Note: the PDK is modified. The flow below ran on ASAP7 with modified .lib files, in which the cells' delays, pin capacitances and power were randomly rescaled. The results are therefore not those of the original ASAP7. The other PDK files (.lef, .gds, wire RC) are unchanged.

## config.mk

```make
export PLATFORM = asap7
export DESIGN_NAME = i2s_master_seq
export DESIGN_NICKNAME = d
export VERILOG_FILES = /design/src/rtl/i2s_master_seq.sv
export SDC_FILE = /design/constraint.sdc
export NUM_CORES = 1
export LEC_CHECK = 0
export ABC_AREA = 1
export BUFFER_PORTS_ARGS = -buffer_cell BUFx4_ASAP7_75t_R
export CAP_MARGIN = 30
export CORE_ASPECT_RATIO = 1.25
export CORE_MARGIN = 3
export CORE_UTILIZATION = 51
export CORNER = TC
export DETAILED_ROUTE_END_ITERATION = 10
export PLACE_DENSITY = 0.75
export SLEW_MARGIN = 40
export SYNTH_ARGS = -nofsm -noshare
export SYNTH_HDL_FRONTEND = slang
export SYNTH_SLANG_ARGS = --single-unit
export TC_NLDM_LIB_FILES = /design/modified/asap7sc7p5t_AO_RVT_TT_nldm_211120.lib /design/modified/asap7sc7p5t_INVBUF_RVT_TT_nldm_220122.lib /design/modified/asap7sc7p5t_OA_RVT_TT_nldm_211120.lib /design/modified/asap7sc7p5t_SIMPLE_RVT_TT_nldm_211120.lib /design/modified/asap7sc7p5t_SEQ_RVT_TT_nldm_220123.lib
```

## constraint.sdc

```tcl
# times in ps, capacitances in fF
create_clock -name clk -period 150 [get_ports clk]
set_input_delay 7.5 -clock clk [delete_from_list [all_inputs] [get_ports clk]]
set_output_delay 7.5 -clock clk [all_outputs]
set_load 2 [all_outputs]
```

## src/rtl/i2s_master_seq.sv

```systemverilog
// i2s_master_seq: derives sck/ws from clk, frames 24-bit L/R slots, latches div/sel only at frame boundaries.
// Define I2S_FRAME_CNT_EN to implement frame_cnt; otherwise it is tied to zero.
module i2s_master_seq #(
    parameter int DIV_W     = 8,
    parameter int WORD_BITS = 24,
    parameter int FRAME_W   = 16
) (
    input  logic               clk,
    input  logic               reset,
    input  logic               enable,
    input  logic [DIV_W-1:0]   div,
    input  logic [1:0]         sel_in,
    output logic               sck_o,
    output logic               ws_o,
    output logic [1:0]         sel_o,
    output logic               frame_start,
    output logic               busy,
    output logic [FRAME_W-1:0] frame_cnt
);
    localparam int BW = $clog2(WORD_BITS);
    typedef enum logic [1:0] {IDLE, RUN, STOP} state_t;
    state_t           state_q;
    logic [DIV_W-1:0] div_q, div_cnt_q;
    logic [BW-1:0]    bit_cnt_q;
    logic             sck_q, ws_q, fs_q, busy_q;
    logic [1:0]       sel_q;
    logic             tc, fall, wrap, bnd, stop_end;
    assign tc       = div_cnt_q == div_q;
    assign fall     = tc && sck_q;
    assign wrap     = bit_cnt_q == BW'(WORD_BITS - 1);
    // sck is only ever high while running, so a falling toggle implies RUN or STOP
    assign bnd      = fall && wrap && ws_q;
    // a raised enable in STOP wins over returning to IDLE at the boundary
    assign stop_end = bnd && state_q == STOP && !enable;
    assign sck_o       = sck_q;
    assign ws_o        = ws_q;
    assign sel_o       = sel_q;
    assign frame_start = fs_q;
    assign busy        = busy_q;
    always_ff @(posedge clk) begin
        if (reset) begin
            state_q   <= IDLE;
            div_q     <= '0;
            div_cnt_q <= '0;
            bit_cnt_q <= '0;
            sck_q     <= 1'b0;
            ws_q      <= 1'b0;
            sel_q     <= '0;
            fs_q      <= 1'b0;
            busy_q    <= 1'b0;
        end else if (state_q == IDLE) begin
            fs_q <= enable;
            if (enable) begin
                state_q   <= RUN;
                busy_q    <= 1'b1;
                div_q     <= div;
                sel_q     <= sel_in;
                div_cnt_q <= '0;
                bit_cnt_q <= '0;
            end
        end else begin
            div_cnt_q <= tc ? '0 : div_cnt_q + 1'b1;
            sck_q     <= tc ? ~sck_q : sck_q;
            bit_cnt_q <= fall ? (wrap ? '0 : bit_cnt_q + 1'b1) : bit_cnt_q;
            ws_q      <= (fall && wrap) ? ~ws_q : ws_q;
            state_q   <= stop_end ? IDLE : enable ? RUN : STOP;
            busy_q    <= !stop_end;
            fs_q      <= bnd && !stop_end;
            if (bnd && !stop_end) begin
                div_q <= div;
                sel_q <= sel_in;
            end
        end
    end
`ifdef I2S_FRAME_CNT_EN
    logic [FRAME_W-1:0] frame_cnt_q;
    always_ff @(posedge clk) begin
        if (reset) frame_cnt_q <= '0;
        else if (bnd) frame_cnt_q <= frame_cnt_q + 1'b1;
    end
    assign frame_cnt = frame_cnt_q;
`else
    assign frame_cnt = '0;
`endif
endmodule

```

## asap7_excerpts/config.mk

```make
# From asap7/config.mk (excerpt)
# The design's config.mk overrides what is set with ?=.
export DONT_USE_CELLS          = *x1p*_ASAP7* *xp*_ASAP7*
export DONT_USE_CELLS          += SDF* ICG*
export MIN_ROUTING_LAYER       ?= M2
export MIN_CLK_ROUTING_LAYER   ?= M4
export MAX_ROUTING_LAYER       ?= M7
```

## asap7_excerpts/tech.lef

```lef
# From asap7/lef/asap7_tech_1x_201209.lef (excerpt)
LAYER M2
  TYPE ROUTING ;
  DIRECTION HORIZONTAL ;
  WIDTH 0.018 ;
  PITCH 0.045 0.036 ;
END M2
LAYER M3
  TYPE ROUTING ;
  DIRECTION VERTICAL ;
  PITCH 0.036 ;
  WIDTH 0.018 ;
END M3
LAYER M4
  TYPE ROUTING ;
  DIRECTION HORIZONTAL ;
  PITCH 0.048 ;
  WIDTH 0.024 ;
END M4
LAYER M5
  TYPE ROUTING ;
  DIRECTION VERTICAL ;
  PITCH 0.048 ;
  WIDTH 0.024 ;
END M5
LAYER M6
  TYPE ROUTING ;
  DIRECTION HORIZONTAL ;
  PITCH 0.064 ;
  WIDTH 0.032 ;
END M6
LAYER M7
  TYPE ROUTING ;
  DIRECTION VERTICAL ;
  PITCH 0.064 ;
  WIDTH 0.032 ;
  TYPE ROUTING ;
  DIRECTION VERTICAL ;
END M7
# From asap7/lef/asap7sc7p5t_28_R_1x_220121a.lef (excerpt)
SITE asap7sc7p5t
  CLASS CORE ;
  SIZE 0.054 BY 0.270 ;
END asap7sc7p5t
```

## asap7_excerpts/setRC.tcl

```tcl
# From asap7/setRC.tcl (excerpt)
# kohm/um and fF/um, for estimates until the routed wires are extracted.
set_layer_rc -layer M2 -resistance 4.62311E-02 -capacitance 1.84542E-01
set_layer_rc -layer M3 -resistance 3.63251E-02 -capacitance 1.53955E-01
set_layer_rc -layer M4 -resistance 2.03083E-02 -capacitance 1.89434E-01
set_layer_rc -layer M5 -resistance 1.93005E-02 -capacitance 1.71593E-01
set_layer_rc -layer M6 -resistance 1.18619E-02 -capacitance 1.76146E-01
set_layer_rc -layer M7 -resistance 1.25311E-02 -capacitance 1.47030E-01
set_wire_rc -signal -resistance 3.23151E-02 -capacitance 1.73323E-01
set_wire_rc -clock -resistance 5.13971E-02 -capacitance 1.44549E-01
```

## asap7_excerpts/modified/cells.lib

```liberty
/* modified .lib (not the original values) */
/* An excerpt, not the whole library; the values are the modified ones that the flow read. It holds,
   for a selection of cell families, the type with the most total area after synthesis of the first
   run. It also covers part of the worst setup path after synthesis of the first run. Some of that
   path's arcs have their delay table, with only the index points near the path's slews and loads.
   The other tables are samples, cut to their first index points. All files have the units and
   conditions of the first. Everything else is left out. */
/* /design/modified/asap7sc7p5t_AO_RVT_TT_nldm_211120.lib (modified) */
library (asap7sc7p5t_AO_RVT_TT_nldm_211120) {
  delay_model : table_lookup;
  capacitive_load_unit (1,ff);
  leakage_power_unit : "1pW";
  time_unit : "1ps";
  voltage_unit : "1V";
  nom_voltage : 0.7;
  lu_table_template (delay_template_7x7_x1) {
    variable_1 : input_net_transition;
    variable_2 : total_output_net_capacitance;
  }
  power_lut_template (power_template_7x7_x1) {
    variable_1 : input_transition_time;
    variable_2 : total_output_net_capacitance;
  }
  cell (AOI21x1_ASAP7_75t_R) {
    area : 0.11664;
    leakage_power () {
      value : 173.934;
    }
    pin (Y) {
      direction : output;
      function : "(!A1 * !B) + (!A2 * !B)";
      timing () {
        related_pin : "A1";
        timing_sense : negative_unate;
        timing_type : combinational;
        cell_rise (delay_template_7x7_x1) {
          index_1 ("5, 10, 20");
          index_2 ("0.36, 0.72");
          values ( \
            "6.57919, 7.80958", \
            "7.58344, 8.80216", \
            "9.08184, 10.549" \
          );
        }
      }
      internal_power () {
        related_pin : "B";
        when : "(!A1 * !A2)";
        rise_power (power_template_7x7_x1) {
          index_1 ("5, 10, 20");
          index_2 ("0.36, 0.72");
          values ( \
            "0.385559, 0.391558", \
            "0.376826, 0.384288", \
            "0.376428, 0.376335" \
          );
        }
      }
    }
    pin (A1) {
      direction : input;
      capacitance : 1.05689;
    }
    pin (A2) {
      direction : input;
      capacitance : 0.915125;
    }
    pin (B) {
      direction : input;
      capacitance : 1.07765;
    }
  }
}
/* /design/modified/asap7sc7p5t_INVBUF_RVT_TT_nldm_220122.lib (modified) */
library (asap7sc7p5t_INVBUF_RVT_TT_nldm_211120) {
  lu_table_template (delay_template_7x7_x1) {
    variable_1 : input_net_transition;
    variable_2 : total_output_net_capacitance;
  }
  cell (BUFx2_ASAP7_75t_R) {
    area : 0.0729;
    leakage_power () {
      value : 129.605;
    }
    pin (Y) {
      direction : output;
      function : "A";
    }
    pin (A) {
      direction : input;
      capacitance : 0.427423;
    }
  }
  cell (BUFx6f_ASAP7_75t_R) {
    area : 0.1458;
    pin (Y) {
      direction : output;
      function : "A";
      timing () {
        related_pin : "A";
        timing_sense : positive_unate;
        timing_type : combinational;
        cell_rise (delay_template_7x7_x1) {
          index_1 ("20, 40");
          index_2 ("11.52, 23.04, 46.08");
          values ( \
            "16.0876, 20.9307, 30.351", \
            "19.2017, 24.069, 33.5095" \
          );
        }
      }
    }
    pin (A) {
      direction : input;
      capacitance : 0.962296;
    }
  }
  cell (INVx1_ASAP7_75t_R) {
    area : 0.04374;
    leakage_power () {
      value : 79.2961;
    }
    pin (Y) {
      direction : output;
      function : "!A";
      timing () {
        related_pin : "A";
        timing_sense : negative_unate;
        timing_type : combinational;
        cell_rise (delay_template_7x7_x1) {
          index_1 ("5, 10");
          index_2 ("1.44, 2.88, 5.76");
          values ( \
            "9.4476, 14.9525, 25.8966", \
            "11.1513, 16.6204, 27.5885" \
          );
        }
      }
    }
    pin (A) {
      direction : input;
      capacitance : 0.508341;
    }
  }
}
/* /design/modified/asap7sc7p5t_OA_RVT_TT_nldm_211120.lib (modified) */
library (asap7sc7p5t_OA_RVT_TT_nldm_211120) {
  lu_table_template (delay_template_7x7_x1) {
    variable_1 : input_net_transition;
    variable_2 : total_output_net_capacitance;
  }
  power_lut_template (power_template_7x7_x1) {
    variable_1 : input_transition_time;
    variable_2 : total_output_net_capacitance;
  }
  cell (OAI21x1_ASAP7_75t_R) {
    area : 0.11664;
    leakage_power () {
      value : 130.279;
    }
    pin (Y) {
      direction : output;
      function : "(!A1 * !A2) + (!B)";
      timing () {
        related_pin : "A1";
        timing_sense : negative_unate;
        timing_type : combinational;
        cell_rise (delay_template_7x7_x1) {
          index_1 ("10, 20, 40");
          index_2 ("2.88, 5.76");
          values ( \
            "14.9055, 23.0462", \
            "17.326, 25.4561", \
            "22.1132, 30.4428" \
          );
        }
      }
      internal_power () {
        related_pin : "B";
        when : "(!A1 * A2)";
        rise_power (power_template_7x7_x1) {
          index_1 ("5, 10, 20");
          index_2 ("0.72, 1.44");
          values ( \
            "0.367217, 0.371161", \
            "0.356521, 0.363664", \
            "0.351873, 0.35396" \
          );
        }
      }
    }
    pin (A1) {
      direction : input;
      capacitance : 1.17914;
    }
    pin (A2) {
      direction : input;
      capacitance : 1.00965;
    }
    pin (B) {
      direction : input;
      capacitance : 1.32573;
    }
  }
}
/* /design/modified/asap7sc7p5t_SIMPLE_RVT_TT_nldm_211120.lib (modified) */
library (asap7sc7p5t_SIMPLE_RVT_TT_nldm_211120) {
  lu_table_template (delay_template_7x7_x1) {
    variable_1 : input_net_transition;
    variable_2 : total_output_net_capacitance;
  }
  cell (AND3x1_ASAP7_75t_R) {
    area : 0.08748;
    leakage_power () {
      value : 112.851;
    }
    pin (Y) {
      direction : output;
      function : "(A * B * C)";
    }
    pin (A) {
      direction : input;
      capacitance : 0.513087;
    }
    pin (B) {
      direction : input;
      capacitance : 0.481123;
    }
    pin (C) {
      direction : input;
      capacitance : 0.480492;
    }
  }
  cell (AND3x4_ASAP7_75t_R) {
    area : 0.20412;
    pin (Y) {
      direction : output;
      function : "(A * B * C)";
      timing () {
        related_pin : "A";
        timing_sense : positive_unate;
        timing_type : combinational;
        cell_rise (delay_template_7x7_x1) {
          index_1 ("5, 10, 20, 40");
          index_2 ("2.88, 5.76, 11.52");
          values ( \
            "21.5029, 25.0956, 31.0684", \
            "22.7766, 26.2341, 32.1975", \
            "25.2349, 28.8085, 34.763", \
            "29.9273, 33.4583, 39.5115" \
          );
        }
      }
    }
    pin (A) {
      direction : input;
      capacitance : 0.865573;
    }
    pin (B) {
      direction : input;
      capacitance : 0.828973;
    }
    pin (C) {
      direction : input;
      capacitance : 0.856768;
    }
  }
  cell (NAND2x2_ASAP7_75t_R) {
    area : 0.1458;
    pin (Y) {
      direction : output;
      function : "(!A) + (!B)";
      timing () {
        related_pin : "B";
        timing_sense : negative_unate;
        timing_type : combinational;
        cell_fall (delay_template_7x7_x1) {
          index_1 ("20, 40, 80");
          index_2 ("2.88, 5.76");
          values ( \
            "10.0887, 13.5897", \
            "12.9704, 17.7369", \
            "16.388, 22.8994" \
          );
        }
      }
    }
    pin (A) {
      direction : input;
      capacitance : 1.99893;
    }
    pin (B) {
      direction : input;
      capacitance : 2.1211;
    }
  }
  cell (NAND3x1_ASAP7_75t_R) {
    area : 0.16038;
    leakage_power () {
      value : 181.328;
    }
    pin (Y) {
      direction : output;
      function : "(!A) + (!B) + (!C)";
    }
    pin (A) {
      direction : input;
      capacitance : 1.34532;
    }
    pin (B) {
      direction : input;
      capacitance : 1.31074;
    }
    pin (C) {
      direction : input;
      capacitance : 1.25632;
    }
  }
  cell (NOR2x1_ASAP7_75t_R) {
    area : 0.08748;
    leakage_power () {
      value : 145.251;
    }
    pin (Y) {
      direction : output;
      function : "(!A * !B)";
      timing () {
        related_pin : "A";
        timing_sense : negative_unate;
        timing_type : combinational;
        cell_rise (delay_template_7x7_x1) {
          index_1 ("5, 10");
          index_2 ("0.72, 1.44");
          values ( \
            "9.49606, 12.3667", \
            "11.0345, 13.9278" \
          );
        }
      }
    }
    pin (A) {
      direction : input;
      capacitance : 0.811102;
    }
    pin (B) {
      direction : input;
      capacitance : 0.823916;
    }
  }
  cell (OR3x1_ASAP7_75t_R) {
    area : 0.08748;
    leakage_power () {
      value : 177.816;
    }
    pin (Y) {
      direction : output;
      function : "(A) + (B) + (C)";
      timing () {
        related_pin : "A";
        timing_sense : positive_unate;
        timing_type : combinational;
        cell_fall (delay_template_7x7_x1) {
          index_1 ("10, 20, 40");
          index_2 ("0.72, 1.44, 2.88, 5.76");
          values ( \
            "15.8035, 17.925, 21.4184, 27.4964", \
            "17.497, 19.6133, 23.1025, 29.1848", \
            "20.7256, 22.8898, 26.4166, 32.4826" \
          );
        }
      }
    }
    pin (A) {
      direction : input;
      capacitance : 0.443632;
    }
    pin (B) {
      direction : input;
      capacitance : 0.414797;
    }
    pin (C) {
      direction : input;
      capacitance : 0.415011;
    }
  }
  cell (TIELOx1_ASAP7_75t_R) {
    area : 0.04374;
    leakage_power () {
      value : 2.76484;
    }
    pin (L) {
      direction : output;
      function : "0";
    }
  }
  cell (XNOR2x2_ASAP7_75t_R) {
    area : 0.16038;
    leakage_power () {
      value : 222.345;
    }
    pin (Y) {
      direction : output;
      function : "(A * B) + (!A * !B)";
      timing () {
        related_pin : "A";
        timing_sense : positive_unate;
        timing_type : combinational;
        when : "B";
        cell_rise (delay_template_7x7_x1) {
          index_1 ("5, 10, 20");
          index_2 ("1.44, 2.88");
          values ( \
            "12.9596, 15.1467", \
            "13.6429, 15.8297", \
            "14.9733, 17.1529" \
          );
        }
      }
    }
    pin (A) {
      direction : input;
      capacitance : 0.992108;
    }
    pin (B) {
      direction : input;
      capacitance : 0.959155;
    }
  }
}
/* /design/modified/asap7sc7p5t_SEQ_RVT_TT_nldm_220123.lib (modified) */
library (asap7sc7p5t_SEQ_RVT_TT_nldm_220123) {
  lu_table_template (delay_template_7x7) {
    variable_1 : input_net_transition;
    variable_2 : total_output_net_capacitance;
  }
  power_lut_template (passive_power_template_7x1) {
    variable_1 : input_transition_time;
  }
  cell (DFFHQNx1_ASAP7_75t_R) {
    area : 0.2916;
    leakage_power () {
      value : 277.982;
    }
    pin (QN) {
      direction : output;
      function : "IQN";
      timing () {
        related_pin : "CLK";
        timing_sense : non_unate;
        timing_type : rising_edge;
        cell_fall (delay_template_7x7) {
          index_1 ("5, 10");
          index_2 ("1.44, 2.88, 5.76, 11.52");
          values ( \
            "28.3523, 33.0091, 39.9679, 51.5216", \
            "29.3252, 33.9825, 40.9415, 52.4923" \
          );
        }
      }
    }
    pin (CLK) {
      direction : input;
      capacitance : 0.379789;
      internal_power () {
        when : "(!D * !QN)";
        fall_power (passive_power_template_7x1) {
          index_1 ("5, 10, 20");
          values ( \
            "0.665651, 0.66167, 0.654827" \
          );
        }
      }
    }
    pin (D) {
      direction : input;
      capacitance : 0.447058;
    }
    ff (IQN,IQNN) {
      clocked_on : "CLK";
      next_state : "!D";
    }
  }
}
```

The following results are with the modified .lib, not the original.
* Word level (Yosys, flattened, before mapping)
Cells that the tools add are included.
** Cells by class
- Reduce and logical (&&, ||, !) cells :: 15
- Bitwise gates (word level) :: 3
- Add/subtract/negate cells :: 2
- Muxes and demuxes :: 20
- Equal/unequal tests :: 4
** Operator list (count)
- two-way mux 8 bit :: 6
- two-way mux 5 bit :: 4
- two-way mux 2 bit :: 7
- adder 8 x 1 -> 8 bit, second input constant :: 1
- equality test 8 bit :: 1
- AND reduction 2 bit :: 4
- logical AND 1 bit :: 6
- adder 5 x 1 -> 5 bit, second input constant :: 1
- equality test 5 bit, second input constant :: 1
- nonzero test 2 bit :: 2
- two-way mux 1 bit :: 3
- NOT 1 bit :: 3
- equality test 2 bit, second input constant :: 1
- zero test 1 bit :: 2
- zero test 2 bit :: 1
- inequality test 2 bit, second input constant :: 1
** Word-level totals
- Flip-flop bits (word level) :: 29
- Bits of input ports :: 13
- Output and inout bits :: 22
- Logic and storage cells :: 53

* Logic depth before layout (Yosys ltp)
Gate-level depths: netlist of the first run.
- Depth after elaboration :: 10
- Gate-level depth with buffers :: 10

* Least setup slack after synthesis of the first run
No wires, ideal clock.
- Path kind :: register to register
- From :: register bit_cnt_q[0]
- To :: register fs_q, in the netlist frame_start
- Stages on the path, launching flop included :: 8
- Library setup time :: 9.3 ps
- Arrival :: 158.6 ps
- Slack :: -17.8 ps
- Path through :: DFFHQNx1 OR3x1 OR3x1 INVx1 NAND2x2 OAI21x1 BUFx6f AND3x4
** On the way
- Word-level cells in the longest chain between the ends :: 8
** Ends and longest elaborated chain
- from (decl) :: line 24 : logic [BW-1:0] bit_cnt_q;
- from (signal assigned) :: line 64 : bit_cnt_q <= fall ? (wrap ? '0 : bit_cnt_q + 1'b1) : bit_cnt_q;
- equality test 5 bit * :: line 30 : assign wrap = bit_cnt_q == BW'(WORD_BITS - 1);
- logical AND 1 bit * (2 in series) :: line 32 : assign bnd = fall && wrap && ws_q;
- logical AND 1 bit (2 in series) :: line 34 : assign stop_end = bnd && state_q == STOP && !enable;
- zero test 1 bit :: line 68 : fs_q <= bnd && !stop_end;
- logical AND 1 bit * :: line 68
- two-way mux 1 bit * :: line 51 : end else if (state_q == IDLE) begin
- to (signal assigned) :: line 52 : fs_q <= enable;
- to (signal assigned) :: line 68
- to (decl) :: line 25 : logic sck_q, ws_q, fs_q, busy_q;
Every way passes the cells marked *; elsewhere a longest branch is shown, timed or not.
A chain may end at the register's enable or synchronous reset.

* Worst setup path after layout of the first run
- From :: register div_cnt_q[1]
- To :: register div_q[3]
** On the way
- Word-level cells in the longest chain between the ends :: 10
** Ends and longest elaborated chain
- from (decl) :: line 23 : logic [DIV_W-1:0] div_q, div_cnt_q;
- from (signal assigned) :: line 62 : div_cnt_q <= tc ? '0 : div_cnt_q + 1'b1;
- equality test 8 bit * :: line 28 : assign tc = div_cnt_q == div_q;
- logical AND 1 bit * :: line 29 : assign fall = tc && sck_q;
- logical AND 1 bit * (2 in series) :: line 32
- logical AND 1 bit (2 in series) :: line 34
- zero test 1 bit :: line 69 : if (bnd && !stop_end) begin
- logical AND 1 bit * :: line 69
- nonzero test 2 bit (no source line) *
- AND reduction 2 bit (no source line) *
- to (signal assigned) :: line 56 : div_q <= div;
- to (signal assigned) :: line 70 : div_q <= div;
- to (decl) :: line 23
Marks and branches as above.

* Use of the excerpt's cells after synthesis of the first run
** Cells by type
- DFFHQNx1 :: count 29, area 8.456 um^2
- AOI21x1 :: count 23, area 2.683 um^2
- OAI21x1 :: count 17, area 1.983 um^2
- BUFx2 :: count 23, area 1.677 um^2
- NAND3x1 :: count 10, area 1.604 um^2
- OR3x1 :: count 15, area 1.312 um^2
- XNOR2x2 :: count 8, area 1.283 um^2
- INVx1 :: count 27, area 1.181 um^2
- AND3x1 :: count 5, area 0.437 um^2
- BUFx6f :: count 3, area 0.437 um^2
- NAND2x2 :: count 2, area 0.292 um^2
- NOR2x1 :: count 3, area 0.262 um^2
- AND3x4 :: count 1, area 0.204 um^2
- TIELOx1 :: count 1, area 0.044 um^2
- other types (14) :: count 41, area 4.214 um^2
- total :: count 208, area 26.069 um^2

* Worst setup path after synthesis of the first run, arc by arc
No wires, ideal clock.
** Start of the path
- Path kind :: register to register
- Clock arrival at the launching flip-flop :: 0.0 ps
** Arc by arc
- DFFHQNx1 :: arc CLK -> QN, edges rise -> fall, slew at the input 0.0 ps, output load 3.29 fF, arc delay 33.0 ps
- OR3x1 :: arc A -> Y, edges fall -> fall, slew at the input 21.1 ps, output load 2.87 fF, arc delay 23.2 ps
- OR3x1 :: arc A -> Y, edges fall -> fall, slew at the input 15.4 ps, output load 0.92 fF, arc delay 17.3 ps
- INVx1 :: arc A -> Y, edges fall -> rise, slew at the input 7.9 ps, output load 2.53 fF, arc delay 14.6 ps
- NAND2x2 :: arc B -> Y, edges rise -> fall, slew at the input 23.5 ps, output load 3.49 fF, arc delay 11.4 ps
- OAI21x1 :: arc A1 -> Y, edges fall -> rise, slew at the input 13.6 ps, output load 4.22 fF, arc delay 19.6 ps
- BUFx6f :: arc A -> Y, edges rise -> rise, slew at the input 31.9 ps, output load 12.96 fF, arc delay 18.6 ps
- AND3x4 :: arc A -> Y, edges rise -> rise, slew at the input 14.4 ps, output load 0.45 fF, arc delay 20.9 ps
** End of the path
- Arrival :: 158.6 ps
- Data required time :: 140.7 ps
- Slack :: -17.8 ps

The following results are with the modified .lib, not the original.
==> results by group, run 1 <==
Logic synthesis
  – Yosys synthesis warning count: 1
  – Number of instances in the synthesized netlist: 208
  – Distinct cell type count after synthesis: 28
  – Mapped Area: approximately 26 µm²
  – Avg Cell Area, Syn: 0.125 µm²
  – #FFs+latches synth: 29
  – Part of the Yosys area used for sequential elements: between 30% and 40%

Detailed routing
  – Total number of vias: 1747
  – DRC: 0
  – Vias/cell: 5.48
  – ANT nets after route: 0
  – Drt first-iter violations: 40
  – Final wirelength: roughly 530 µm
  – Post-detailed-route wirelength per cell: 1.66 µm
  – Total iterations of the first detailed-routing run: 3

Timing
  – Minimum clock period after layout: 156 ps
  – Slew of the pin with the lowest slew margin: 65.1 ps
  – Max Clock Skew: 2.67 ps
  – Slew Viols, Final: 0
  – Setup repair after global routing missed its margin: true
  – Max frequency: 6.40 GHz
  – Final cycle utilization of the critical path: 104%
  – Total of endpoints with negative setup slack in the final report: 13
  – Slew Limit Headroom: between 70% and 80%
  – Final hold violations: 0
  – Final critical-path setup slack: -6.17 ps

Pwr
  – Power spent charging and discharging nets: 0.146 mW
  – Pwr dens: about 17000 nW/µm²
  – Switching part of the total: a little over a quarter
  – Part of the total power dissipated in combinational logic: 26.5%
  – Clock share of power: 22.3%
  – Sequential fraction of design power: 51.2%
  – Total power draw: 0.559 mW
  – Internal: 0.413 mW
  – Leakage power total: 36.0 nW
  – Worst vdd rail ir drop: 4700 µV

Flow run
  – Reported max-cap violation count: 0

CTS
  – Hold-fix buffers, CTS: 0
  – Number of sinks on the clock net: 29
  – Htree depth: 2
  – CTS tree: done
  – Longest Clk Path Bufs: 2
  – Total CTS buffers: 5
  – Clock insertion delay at the later pin of the skew report: 28 ps
  – Clock Pin Slew Worst Setup and Hold Paths: roughly 17 ps
  – Clock tree root driver cell: BUFx2

Critical path
  – Number of cell instances on the worst register-to-register path: 9
  – Crit path kind: reg -> reg
  – Max incr delay on CP: 34 ps
  – Worst path buffer plus inverter count: 2
  – Stages on the worst setup path: 9
  – Cell family contributing the most delay on the critical path: compound AO/OA/AOI/OAI gates
  – Critical-path cell list: XNOR2x2 > NAND2x1 > OR2x2 > OR3x1 > OAI21x1 > INVx4 > BUFx6f > OAI21x1 > AOI21x1
  – Critical-path top delay cell: DFFHQNx1
  – Arrival time worst endpoint: 180 ps
  – Element type at the critical path start: flip-flop
  – Required time of the critical path: 174 ps
  – Library cell appearing most often on the critical path: OAI21x1
  – Highest fanout seen on the critical path: 5
  – Critical Path Sink Type: flip-flop

Placed design
  – Placer's final routability congestion estimate: 0.477
  – Cell area reported after detailed placement: 30.7 µm²
  – Detailed-placement wirelength estimate: a little over 400 µm
  – Pre-CTS WS: -10.1 ps
  – Number of placed cells counting well taps: 300
  – Number of I/O port buffers: 18

Status
  – Outcome: finished with violations
  – Violations in the final reports: negative setup slack

Worst hold path
  – Depth of the worst hold-timing path: 3
  – Path category of the worst min-delay check: in -> reg

Final layout
  – Design Area, Final: 32.6 µm²
  – Area growth from synthesis to layout: 25.1%
  – Share of layout cells above drive strength 1: 39.2%
  – Layout Cells excl Fill: about 320
  – Antenna fix cells: 0
  – # nets final: 275

GRT
  – Remaining global-route overflow: 0
  – Via count of the first global-routing pass: between 1500 and 2000
  – All-Layer GR Usage: approximately 3.9%
  – Global-route wire length before repair: 861 µm
  – Pin count of the biggest net entering global routing: 24

Floorplan
  – DIE HEIGHT: ~14 µm
  – Top Ports: 35
  – Area of the placeable core: 47.8 µm²
  – Total die area: 173 µm²
  – Initial core utilization: ~55%
  – Horizontal extent of the die: around 12 µm
  – Total number of placement rows: 28
-- logic make-up after synthesis --
| family | Yosys count | synth area share [%] |
|---|---|---|
| other cells | 1 | 0.168 |
| buf+inv | 56 | 13.6 |
| xor+xnor | 13 | 8.05 |
| compound gates | 51 | 22.3 |
| flops | 29 | 32.4 |
| simple gates | 58 | 23.4 |
-- layout make-up --
cell class	instances	area, µm²
Tie cell	16	0.700
Inverter	29	1.43
Fill cell	264	15.2
Sequential cell	29	8.46
Timing Repair Buffer	59	5.69
Tap cell	56	1.63
Multi-Input combinational cell	122	14.1
Clock buffer	6	0.437
Clock inverter	2	0.117
-- Yosys cell counts (all sizes together) --
master | number | area, µm²
AOI211 | 1 | 0.175
AO21 | 5 | 0.437
NAND2 | 11 | 1.08
AND3 | 6 | 0.642
TIELO | 1 | 0.0437
NAND3 | 10 | 1.60
OR2 | 6 | 0.525
XNOR2 | 9 | 1.46
DFFHQN | 29 | 8.46
AOI21 | 23 | 2.68
XOR2 | 4 | 0.642
INV | 29 | 1.33
BUF | 27 | 2.22
OA211 | 2 | 0.233
AND2 | 2 | 0.175
OR4 | 4 | 0.408
OR3 | 16 | 1.41
NOR2 | 3 | 0.262
OA21 | 3 | 0.306
OAI21 | 17 | 1.98
-- what timing repair did --
item	CTS	global route
setup buffers	7	4
endpoints found under the setup margin	19	22
hold endpoints to repair	0	0
pin swaps	7	11
resized for setup	3	5
-- power by group through the flow --
stage | sequential, mW | clock, mW | combinational, mW
after CTS | 0.287 | 0.126 | 0.143
final | 0.286 | 0.125 | 0.148
after floorplan | 0.295 | 0 | 0.101
after global routing | 0.286 | 0.133 | 0.156
after global placement | 0.294 | 0 | 0.134
after detailed placement | 0.295 | 0 | 0.135
-- state kept, by name, summed over array words and instances, names as in the netlist --
signal and cells:
bit_cnt_q 5, busy 1, div_cnt_q 8, div_q 8, frame_start 1, sck_o 1
sel_o 2, state_q 2, ws_o 1
-- worst min-delay path, stage by stage --
cell,delay (ps)
BUFx4,14
NAND3x1,10
AOI21x1,7
-- through the flow --
stage	hold WS, ps	TNS, ps	utilization (%)
floorplan	17.3	-124	-
global placement	29.6	-85.7	64.3
detailed placement	31.3	-113	64.3
CTS	1.83	-44.2	67.1
global route	0.796	-128	68.3
finish	1.95	-50.2	68.3
-- cell usage in the layout (no fill, tap or decap), drive strengths merged, types with 3 or more instances in the layout --
cell type / n
XNOR2: 9
OA21: 3
AND3: 6
OR4: 4
DFFHQN: 29
NOR2: 3
NAND2: 11
OR3: 16
XOR2: 4
OAI21: 17
INV: 31
NAND3: 10
TIELO: 16
AO21: 5
BUF: 65
OR2: 6
AOI21: 23
-- per-layer routing --
layer	wire, µm	part of all wire, %	vias to the layer above	global-route usage, %
M1	-	-	750	-
M2	174	33	914	6.94
M3	259	49	62	7.64
M4	65	12	21	2.85
M5	29	5.5	0	1.69
M6	0	0	0	0
M7	0	0	-	0
-- worst paths after layout --
path | startpoint | to | slack (ps)
worst min-delay path | div[7] | div_q[7]$_SDFFE_PP0P_ | 2
worst max-delay path | div_cnt_q[1]$_SDFFE_PP0P_ | div_q[3]$_SDFFE_PP0P_ | -6
worst max register to register | div_cnt_q[1]$_SDFFE_PP0P_ | div_q[3]$_SDFFE_PP0P_ | -6
worst min register to register | ws_o$_SDFFE_PP0P_ | ws_o$_SDFFE_PP0P_ | 32
Note: power is estimated with default switching activity, not from simulation.
==> run 2: changes to the inputs <==
--- a/config.mk
+++ b/config.mk
@@ -5,7 +5,7 @@
 export SDC_FILE = /design/constraint.sdc
 export NUM_CORES = 1
 export LEC_CHECK = 0
-export ABC_AREA = 1
+export ABC_AREA = 0
 export BUFFER_PORTS_ARGS = -buffer_cell BUFx4_ASAP7_75t_R
 export CAP_MARGIN = 30
 export CORE_ASPECT_RATIO = 1.25
The following results are with the modified .lib, not the original.
==> results by group, run 2 <==
Logic synthesis
  – Main flop type after synthesis: DFFHQNx1
  – Most numerous cell in the Yosys netlist: DFFHQNx1
  – Number of instances in the synthesized netlist: 210 (+0.96%)
  – Yosys synthesis warning count: 1 (unchanged)
  – Synth top area cells: DFFHQNx1 32%, BUFx2 6.4%, OR3x1 5.7%
  – Distinct cell type count after synthesis: 34 (+21%)
  – Top cell type's share of synthesized area: 32.3% (-0.090 points)
  – #FFs+latches synth: 29 (unchanged)
  – Share of synthesized flip-flops with an asynchronous set or reset: 0% (unchanged)
  – Avg Cell Area, Syn: 0.124 µm² (-0.68%)
  – Mapped Area: 26.1 µm² (+0.28%)
  – Post-synth top area cell: DFFHQNx1
  – Part of the Yosys area used for sequential elements: 32.3% (-0.090 points)
  – Most frequent cells after synthesis: 29 x DFFHQNx1, 26 x INVx1, 23 x BUFx2

Final layout
  – Filler cell count: 234 (-11%)
  – Area growth from synthesis to layout: 24.7%
  – Share of layout cells above drive strength 1: 48.9% (+9.7 points)
  – Top Registers: div_cnt_q (8), div_q (8), bit_cnt_q (5)
  – Combined area of the multi-input logic cells: 13.8 µm² (-2.3%)
  – Area taken by flip-flops and latches: 8.46 µm² (unchanged)
  – Antenna fix cells: 0 (unchanged)
  – Top library cells by usage in the layout, fill and taps aside: 41 x BUFx3, 29 x DFFHQNx1, 26 x INVx1
  – Most common cell after layout, fill and taps aside: BUFx3
  – Post-Route Utilization: 67.6% (-0.61 points)
  – Design Area, Final: 32.6 µm² (about the same)
  – Layout Cells excl Fill: 320 (+0.31%)
  – # nets final: 276 (+0.36%)

Timing
  – Slew Viols, Final: 0 (unchanged)
  – Slew of the pin with the lowest slew margin: 36.2 ps (-28.9 ps)
  – Max frequency: 6.03 GHz (-5.9%)
  – Max Clock Skew: 3.11 ps (+0.440 ps)
  – Final cycle utilization of the critical path: 111% (+6.5 points)
  – Final hold violations: 0 (unchanged)
  – Total of endpoints with negative setup slack in the final report: 25 (+12)
  – Slew Limit Headroom: 88.7% (+9.0 points)
  – Setup repair after global routing missed its margin: true
  – Minimum clock period after layout: 166 ps (+9.78 ps)
  – Final critical-path setup slack: -16.0 ps (-9.78 ps)

Critical path
  – Critical-path top delay cell: DFFHQNx1
  – Critical-path cell list: XNOR2x2 > AND4x2 > AND4x2 > AND4x1 > OA21x2
  – Max incr delay on CP: 35 ps (about the same)
  – Worst path buffer plus inverter count: 0 (-2)
  – Worst setup path startpoint: div_cnt_q[6]$_SDFFE_PP0P_
  – Crit path kind: reg -> reg
  – Highest fanout seen on the critical path: 3 (-2)
  – Arrival time worst endpoint: 187 ps (+7 ps)
  – Critical Path Sink Type: flip-flop
  – Reg2Reg Launch Point: div_cnt_q[6]$_SDFFE_PP0P_
  – Element type at the critical path start: flip-flop
  – Cell family contributing the most delay on the critical path: simple AND/OR/NAND/NOR gates
  – Library cell appearing most often on the critical path: AND4x2
  – Required time of the critical path: 171 ps (-3 ps)

Floorplan
  – Total die area: 174 µm² (+0.15%)
  – Initial core utilization: 54.3% (-0.31 points)
  – Top Ports: 35 (unchanged)
  – Area of the placeable core: 48.2 µm² (+0.85%)
  – Horizontal extent of the die: 12.4 µm (about the same)
  – Total number of placement rows: 28 (unchanged)
  – DIE HEIGHT: 14.0 µm (about the same)

GRT
  – Global-route wire length before repair: 819 µm (-4.9%)
  – Remaining global-route overflow: 0 (unchanged)
  – Via count of the first global-routing pass: 1706 (-5.2%)
  – All-Layer GR Usage: 3.71% (-0.18 points)
  – Pin count of the biggest net entering global routing: 16 (-33%)

Placed design
  – Number of placed cells counting well taps: 300 (unchanged)
  – Number of I/O port buffers: 18 (unchanged)
  – Detailed-placement wirelength estimate: 417 µm (+0.17%)
  – Cell area reported after detailed placement: 30.6 µm² (-0.24%)
  – Placer's final routability congestion estimate: 0.485 (+1.6%)
  – Pre-CTS WS: -19.2 ps (-9.05 ps)

Detailed routing
  – M4 layer wire length in the routed design: 59 µm (-9.2%)
  – Total number of vias: 1772 (+1.4%)
  – DRC: 0 (unchanged)
  – ANT nets after route: 0 (unchanged)
  – Vias/cell: 5.54 (+1.1%)
  – Total iterations of the first detailed-routing run: 3 (unchanged)
  – Final wirelength: 515 µm (-2.6%)
  – Drt first-iter violations: 38 (-5.0%)
  – M3 wirelength from detailed routing: 247 µm (-4.6%)
  – Wire length on M2: 183 µm (+5.2%)
  – Post-detailed-route wirelength per cell: 1.61 µm (-3.0%)

CTS
  – Longest Clk Path Bufs: 2 (unchanged)
  – CTS tree: done
  – Total CTS buffers: 5 (unchanged)
  – Clock Pin Slew Worst Setup and Hold Paths: 18 ps (about the same)
  – Clock insertion delay at the later pin of the skew report: 29 ps (about the same)
  – Htree depth: 2 (unchanged)
  – Clock tree root driver cell: BUFx2
  – Number of sinks on the clock net: 29 (unchanged)

Worst hold path
  – Hold path start: enable
  – Path category of the worst min-delay check: in -> reg

Pwr
  – Pwr dens: 20000 nW/µm² (+16%)
  – Leakage power total: 35.0 nW (-2.7%)
  – Worst vdd rail ir drop: 5470 µV (+16%)
  – Total power draw: 0.651 mW (+16%)

Status
  – Outcome: finished with violations
  – Violations in the final reports: negative setup slack

Flow run
  – Reported max-cap violation count: 0 (unchanged)
run 2: worst reg2reg max path: stages, from the launching register on:
cell and delay (ps):
DFFHQNx1 35, XNOR2x2 18, AND4x2 32, AND4x2 33, AND4x1 27, OA21x2 15
run 2: worst paths after layout:
path / end / slack (ps) / depth (start not counted)
max: bit_cnt_q[3]$_SDFFE_PP0P_ / -16 / 5
min: state_q[0]$_SDFFE_PP0P_ / 4 / 2
max reg2reg: bit_cnt_q[3]$_SDFFE_PP0P_ / -16 / 5
min reg2reg: div_cnt_q[5]$_SDFFE_PP0P_ / 43 / 2
run 2: cell type report:
cell class	count	area share, %
inverter	27	3.67
tie	16	2.15
tap	56	5.01
clock buffer	5	1.12
timing repair buffer	65	18.9
sequential	29	26.0
clock inverter	3	0.805
multi-input combinational	119	42.4
run 2: layer usage:
| layer | part of all wire [%] | GRT usage (%) |
|---|---|---|
| M2 | 36 | 6.85 |
| M3 | 48 | 7.24 |
| M4 | 11 | 2.64 |
| M5 | 4.9 | 1.44 |
| M6 | 0 | 0 |
| M7 | 0 | 0 |
run 2: what timing repair did:
action                                  in CTS  in global routing
endpoints found under the setup margin      21                 25
setup buffers                                7                  2
endpoints found under the hold margin        3                  1
resized for setup                            5                  2
gates cloned                                 1                  0
pin swaps                                    9                 14
hold buffers                                 1                  1
run 2: power by group:
group | total (mW) | switching [mW] | internal, mW
logic | 0.207 | 0.0796 | 0.127
clock network | 0.136 | 0.0788 | 0.0571
registers | 0.308 | 0.0150 | 0.293
run 2: kinds of logic (layout without fill, tap and decap cells):
group | after synthesis | after routing | synth area share [%]
and+or+nand+nor | 60 | 60 | 21.4
xor gates and xnor gates | 17 | 17 | 10.5
other | 1 | 16 | 0.167
DFF | 29 | 29 | 32.3
AOI/OAI and AO/OA | 42 | 42 | 19.9
buffers and inverters | 61 | 100 | 15.8
run 2: stage by stage:
stage                     setup TNS, ps  hold WS [ps]
final                              -278          4.28
after global routing               -371          2.51
after CTS                          -254         0.731
after detailed placement           -210          24.2
after global placement             -183          24.1
after floorplan                    -219          15.8
